### src/rtl/wave_capture_if.sv
// Sample-stream, display-status and RAM-write signals
// between wave_capture and its neighbours.
interface wave_capture_if #(
  parameter int SAMPLE_W = 16,
  parameter int OUT_W    = 8,
  parameter int ADDR_W   = 9
);
  logic                new_sample_ready;
  logic [SAMPLE_W-1:0] new_sample_in;
  logic                wave_display_idle;
  logic [ADDR_W-1:0]   write_address;
  logic                write_enable;
  logic [OUT_W-1:0]    write_sample;
  logic                read_index;

  modport master (
    input  new_sample_ready,
    input  new_sample_in,
    input  wave_display_idle,
    output write_address,
    output write_enable,
    output write_sample,
    output read_index
  );

  modport slave (
    output new_sample_ready,
    output new_sample_in,
    output wave_display_idle,
    input  write_address,
    input  write_enable,
    input  write_sample,
    input  read_index
  );
endinterface

### src/rtl/wave_capture.sv
// Zero-crossing triggered capture of 256 offset-binary
// samples into the idle half of a double-buffered RAM.
module wave_capture #(
  parameter int SAMPLE_W = 16,
  parameter int OUT_W    = 8,
  parameter int ADDR_W   = 9
) (
  input logic           clk,
  input logic           reset,
  wave_capture_if.master bus
);
  localparam int IDX_W = ADDR_W - 1;

  typedef enum logic [1:0] {
    S_ARMED,
    S_ACTIVE,
    S_WAIT
  } state_t;

  state_t            state;
  logic [IDX_W-1:0]  count;
  logic              prev_neg;
  logic              read_index;
  logic              write_enable;
  logic [ADDR_W-1:0] write_address;
  logic [OUT_W-1:0]  write_sample;

  logic [OUT_W-1:0]  top_bits;
  logic [OUT_W-1:0]  conv;
  logic              cur_neg;
  logic              crossing;

  assign top_bits = bus.new_sample_in[SAMPLE_W-1 -: OUT_W];
  assign conv     = {~top_bits[OUT_W-1], top_bits[OUT_W-2:0]};
  assign cur_neg  = bus.new_sample_in[SAMPLE_W-1];
  assign crossing = prev_neg & ~cur_neg;

  always_ff @(posedge clk) begin
    if (reset) begin
      state         <= S_ARMED;
      count         <= '0;
      prev_neg      <= 1'b0;
      read_index    <= 1'b0;
      write_enable  <= 1'b0;
      write_address <= '0;
      write_sample  <= '0;
    end else begin
      write_enable <= 1'b0;
      unique case (state)
        S_ARMED: begin
          if (bus.new_sample_ready) begin
            prev_neg <= cur_neg;
            if (crossing) begin
              write_enable  <= 1'b1;
              write_address <= {~read_index, {IDX_W{1'b0}}};
              write_sample  <= conv;
              count         <= IDX_W'(1);
              state         <= S_ACTIVE;
            end
          end
        end
        S_ACTIVE: begin
          if (bus.new_sample_ready) begin
            write_enable  <= 1'b1;
            write_address <= {~read_index, count};
            write_sample  <= conv;
            count         <= count + 1'b1;
            if (&count)
              state <= S_WAIT;
          end
        end
        S_WAIT: begin
          // Flip buffers only while the display is between frames.
          if (bus.wave_display_idle) begin
            read_index <= ~read_index;
            prev_neg   <= 1'b0;
            state      <= S_ARMED;
          end
        end
        default: state <= S_ARMED;
      endcase
    end
  end

  assign bus.read_index    = read_index;
  assign bus.write_enable  = write_enable;
  assign bus.write_address = write_address;
  assign bus.write_sample  = write_sample;
endmodule

### src/flat_wrapper.sv
// flat-port wrapper written by rule: the top's interface ports become plain ports
module wave_capture_flat 
#(
  parameter int SAMPLE_W = 16,
  parameter int OUT_W    = 8,
  parameter int ADDR_W   = 9
)
  (clk, reset, bus_new_sample_ready, bus_new_sample_in, bus_wave_display_idle, bus_write_address, bus_write_enable, bus_write_sample, bus_read_index);
  wave_capture_if #(.SAMPLE_W(SAMPLE_W), .OUT_W(OUT_W), .ADDR_W(ADDR_W)) bus_i ();
  input logic clk;
  input logic reset;
  input wire logic [$bits(bus_i.new_sample_ready)-1:0] bus_new_sample_ready;
  input wire logic [$bits(bus_i.new_sample_in)-1:0] bus_new_sample_in;
  input wire logic [$bits(bus_i.wave_display_idle)-1:0] bus_wave_display_idle;
  output wire logic [$bits(bus_i.write_address)-1:0] bus_write_address;
  output wire logic [$bits(bus_i.write_enable)-1:0] bus_write_enable;
  output wire logic [$bits(bus_i.write_sample)-1:0] bus_write_sample;
  output wire logic [$bits(bus_i.read_index)-1:0] bus_read_index;
  assign bus_i.new_sample_ready = bus_new_sample_ready;
  assign bus_i.new_sample_in = bus_new_sample_in;
  assign bus_i.wave_display_idle = bus_wave_display_idle;
  assign bus_write_address = bus_i.write_address;
  assign bus_write_enable = bus_i.write_enable;
  assign bus_write_sample = bus_i.write_sample;
  assign bus_read_index = bus_i.read_index;
  wave_capture #(.SAMPLE_W(SAMPLE_W), .OUT_W(OUT_W), .ADDR_W(ADDR_W)) u_core (.clk(clk), .reset(reset), .bus(bus_i));
endmodule
### config.mk
export PLATFORM = ihp-sg13g2
export DESIGN_NAME = wave_capture_flat
export DESIGN_NICKNAME = d
export VERILOG_FILES = /design/src/rtl/wave_capture_if.sv /design/src/rtl/wave_capture.sv /design/src/flat_wrapper.sv
export SDC_FILE = /design/constraint.sdc
export NUM_CORES = 1
export LEC_CHECK = 0
export BUFFER_PORTS_ARGS = -buffer_cell sg13g2_buf_2
export CAP_MARGIN = 40
export CORE_ASPECT_RATIO = 1.25
export CORE_UTILIZATION = 53
export DETAILED_ROUTE_END_ITERATION = 12
export HOLD_SLACK_MARGIN = 0.03
export PLACE_DENSITY = 0.82
export SLEW_MARGIN = 20
export SYNTH_ARGS = -nofsm -noshare
export SYNTH_HDL_FRONTEND = slang
export SYNTH_SLANG_ARGS = --single-unit
### constraint.sdc
create_clock -name clk -period 1.3 [get_ports clk]
set_input_delay 0.325 -clock clk [delete_from_list [all_inputs] [get_ports clk]]
set_output_delay 0.325 -clock clk [all_outputs]
set_load 0.01 [all_outputs]
Yosys cells after proc, flatten, opt, wreduce, memory -nomap -nowiden
Cells that the tools add are included.
- register bits after elaboration: 30
- latch bits: 0
- bits in writable memories: 0
- bits in read-only memories: 0
- memories: 0
- $add $sub $neg: 1
- multipliers: 0
- div/mod/pow operators: 0
- magnitude comparators: 0
- eq/ne operators: 7
- shifts and indexed selects: 0
- mux-type cells: 25
- bitwise operators: 3
- reduce and logical (&&, ||, !) cells: 8
- operators with widths (kind ; number):
    $mux 8 ; 6
    $pmux 8 s2 ; 2
    $mux 9 ; 3
    $pmux 9 s2 ; 1
    $mux 2 ; 5
    $add 8x1->8 const B ; 1
    $reduce_and 8->1 ; 1
    $ne 2x2->1 const B ; 3
    $pmux 2 s3 ; 1
    $mux 1 ; 5
    $reduce_and 5->1 ; 1
    $ne 2x1->1 const B ; 2
    $pmux 1 s2 ; 2
    $reduce_and 4->1 ; 1
    $reduce_bool 2->1 ; 2
    $reduce_and 3->1 ; 1
    $eq 2x1->1 const B ; 1
    $eq 2x2->1 const B ; 1
    $logic_not 2->1 ; 1
    $not 1->1 ; 2
    $reduce_and 2->1 ; 1
    $and 1x1->1 ; 1

Logic depth before layout (Yosys ltp)
- depth after elaboration: 5
- depth in mapped cells: 6

Worst setup path before layout
OpenSTA, ideal clock, no wires.
- kind: input-to-reg
- start: input port bus_new_sample_ready
- end: register u_core.count[6]
- library setup time: 123 ps
- arrival time: 891 ps
- data required time: 1177 ps
- slack: 286 ps
- cell stages on the path: 6
- path buffers: 2
- cell sequence: nor2b_1 > o21ai_1 > buf_4 > buf_4 > a221oi_1 > nor2_1
- cells in the longest elaborated chain, start to end: 2
- ends and longest elaborated chain (item ; line ; RTL):
    start, declared ; flat_wrapper.sv:12 ; input wire logic [$bits(bus_i.new_sample_ready)-1:0] bus_new_sample_ready;
    $ne 2x2->1 (no line) ; - ;
    $reduce_and 4->1 (no line) (*) ; - ;
    end signal, assigned ; wave_capture.sv:67 ; count <= count + 1'b1;
    end, declared ; wave_capture.sv:21 ; logic [IDX_W-1:0] count;
Mark *: on every way between the ends. The rest lies on a longest branch, timed or not.
A chain may end at the register's enable or synchronous reset.

Worst setup path after layout
- start: register u_core.count[2]
- end: register u_core.state[0]
- cells in the longest elaborated chain, start to end: 3
- ends and longest elaborated chain (item ; line ; RTL):
    $reduce_and 8->1 ; wave_capture.sv:68 ; if (&count)
    $ne 2x1->1 (no line) ; - ;
    $reduce_and 5->1 (no line) ; - ;
    end signal, assigned ; wave_capture.sv:69 ; state <= S_WAIT;
    end signal, assigned ; wave_capture.sv:77 ; state <= S_ARMED;
    end signal, assigned ; wave_capture.sv:80 ; default: state <= S_ARMED;
    end, declared ; wave_capture.sv:20 ; state_t state;
Every way passes these cells.

==> flow_summary.ini <==
[floorplan]
start_util = 0.5473
core_area_um2 = 4681
dieArea_um2 = 10960
tap_cells = 0
dieWidth_um = 97.19
die_h_um = 112.7
io_pins = 39
rows = 20

[drt]
drtIter0Drc = 82
remaining_drc_errors = 0
viasPerCell = 5.394
totalWireLength_um = 4259
drt-pass1-iter-count = 4
wl_per_cell_um = 20.00
ant_nets = 0
vias = 1149

[setup_path]
critPathCaptureType = register
critPathBufInv = 0
arrival_ps = 1190
worstPathMaxFanout = 6
start_kind = register
critical_path.slowest_cell = nand4_1
r2r-end = u_core.state[0]$_SDFFE_PP0P_
cp.depth = 4
worstReg2RegStart = u_core.count[2]$_SDFFE_PP0P_
rrSetupSlack_ps = 200
crit_chain = nand4_1 > nor3_2 > and4_1 > nor4_1
path_class = register to register
crit_family = simple AND/OR/NAND/NOR gates
cp_slowest_stage_delay_ps = 300
rr_worst_depth = 4
worst_ep_required_time_ps = 1390

[synth]
yosysWarnings = 1
synth_seq_cells = 30
syn_area_um2 = 2562
ys_seq_area_frac = 0.5737
syn_area_per_cell_um2 = 18.17
ys_types = 27
syn_inst = 141

[cts]
cts_hold_buf = 0
cts_tree = built
numClockSinks = 30
root_buffer = buf_4
cts_setup_buffers = 0
htreeDepth = 3
clk_latency_ps = 210
cts_made_buffers = 9
ctsResizeCount = 0
clk_pin_slew_ps = 40
clock_path_buffers = 2

[global_route]
grt_pass1_vias = 1203
grt_most_used_layer = Metal2
grt_max_degree = 9
use_metal2 = 0.1684
grt_pass1_wl_um = 7005
grtUsagemetal4 = 0
grt_usage = 0.06033
overflow = 0
grt_use_metal3 = 0.08448
antenna_found_initial = 0

[sta]
layout_min_cycle_time_ps = 1099
hold_violations = 0
slew_headroom = 0.8870
post-route-period-util = 0.8455
setup_viol = 0
grt_setup_unrepaired = false
slew_violations = 0
fanout_violations = 0
fmax_ghz = 0.9098
fin_hold_ws_ps = 281.3
worstMarginPinSlew_ps = 283.3
finClkSkew_ps = 3.453
timing.final.ws_setup_ps = 200.8
tns_ps = 0

[cells_and_area]
finalNetCount = 233
n_antenna_cell = 0
fill_cells = 238
final_common_cell = buf_2
syn_to_final_growth_pct = 24.36
stdcell_count = 213
stdcell_area_um2 = 3186
most-common-layout-cells = buf_2 (31), dfrbpq_1 (30), tiehi (30), nor2_1 (16), a21oi_1 (12)
drive_above_1_share = 0.1925
regArea_um2 = 1470
multiInputGateArea_um2 = 976.2
final_util = 0.6806

[status]
status = finished clean

[pwr]
power_frac_comb = 0.040
p_seq_frac = 0.703
swShare = 0.1410
power.internal_mw = 1.550
power.density_nw_per_um2 = 566.3
p_sw_mw = 0.2545
ir_drop_v = 0.004508
clkPwrFrac = 0.258
p_total_mw = 1.804
leakage_nw = 107.9

[place]
dp_cells = 202
io_buffers = 30
pre_cts_ws_ps = 31.89
placement.cell_area_um2 = 3045
hpwl_um = 3382
place_congestion = 0.4542

[flow_run]
max_cap_violations = 0

[hold_path]
hold_depth = 2
worstHoldEndpoint = u_core.bus.write_address[8]$_SDFFE_PP0P_
hold_start = reset
min_path_type = input port to register
layer usage:
layer	vias up	share of wire	wire length [um]
Metal1	629	-	-
Metal2	493	0.58	2470
Metal3	25	0.38	1630
Metal4	2	0.033	139
Metal5	-	0.0047	20
power groups by stage:
stage                     logic, mW  clock network [mW]  registers, mW
after CTS                    0.0711               0.480           1.27
after detailed placement     0.0707                   0           1.28
final                        0.0720               0.465           1.27
after floorplan              0.0433                   0           1.28
after global routing         0.0810               0.519           1.27
after global placement       0.0682                   0           1.28
synthesized netlist by cell type:
library cell  number  area, um2
nand3_1            4      36.29
xor2_1             1      14.52
o21ai_1            7      63.50
nand2_1            6      43.55
and2_1            11      99.79
mux2_1             8      145.2
buf_2              1      9.072
a221oi_1           1      14.52
nand4_1            3      32.66
nand2b_1           1      9.072
buf_1              6      43.55
inv_1              5      27.22
nor2_1            16      116.1
a22oi_1            9      97.64
or4_1              1      14.52
nor3_2             1      16.33
nor4_1             2      21.77
or2_1              3      27.22
or3_1              2      25.40
a21oi_1           12      108.9
dfrbpq_1          30       1470
and4_1             1      14.52
nor2b_1            4      36.29
tiehi              1      7.258
nand3b_1           2      25.40
buf_4              2      29.03
a21o_1             1      12.70
how the worst max path moves through the flow:
stage	start	to	slack [ps]
3_5_place_dp	bus_new_sample_ready	u_core.bus.write_sample[6]$_SDFFE_PP0P_	30
2_1_floorplan	bus_new_sample_ready	u_core.count[6]$_SDFFE_PP0P_	290
6_report	u_core.count[2]$_SDFFE_PP0P_	u_core.state[0]$_SDFFE_PP0P_	200
3_3_place_gp	bus_new_sample_ready	u_core.bus.write_sample[4]$_SDFFE_PP0P_	90
5_1_grt	u_core.count[2]$_SDFFE_PP0P_	u_core.state[0]$_SDFFE_PP0P_	100
4_1_cts	u_core.count[2]$_SDFFE_PP0P_	u_core.state[0]$_SDFFE_PP0P_	210
worst register-to-register path, stage delays in order (launching register included):
cell      delay (ps)
dfrbpq_1         250
nand4_1          300
nor3_2           200
and4_1           200
nor4_1            40
state kept, by name, indices dropped and copies added (netlist names):
register and cells:
u_core.bus.read_index 1, u_core.bus.write_address 9, u_core.bus.write_enable 1, u_core.bus.write_sample 8, u_core.count 8, u_core.prev_neg 1
u_core.state 2
layout make-up:
class / count / area share
clock buffers: 9 / 0.04100
inverters: 5 / 0.008542
tie cells: 30 / 0.06834
flip-flops and latches: 30 / 0.4613
clock inverters: 2 / 0.003417
multi-input cells: 96 / 0.3064
repair buffers: 41 / 0.1110
logic make-up after synthesis:
kind of cell,Yosys count,synth area share
AO/OA/AOI/OAI,30,0.1160
buffers and inverters,14,0.04250
multiplexers,8,0.05666
flip-flops,30,0.5737
other,1,0.002833
AND/OR/NAND/NOR,57,0.2026
XOR/XNOR,1,0.005666
Power figures use the tool's default switching activity.
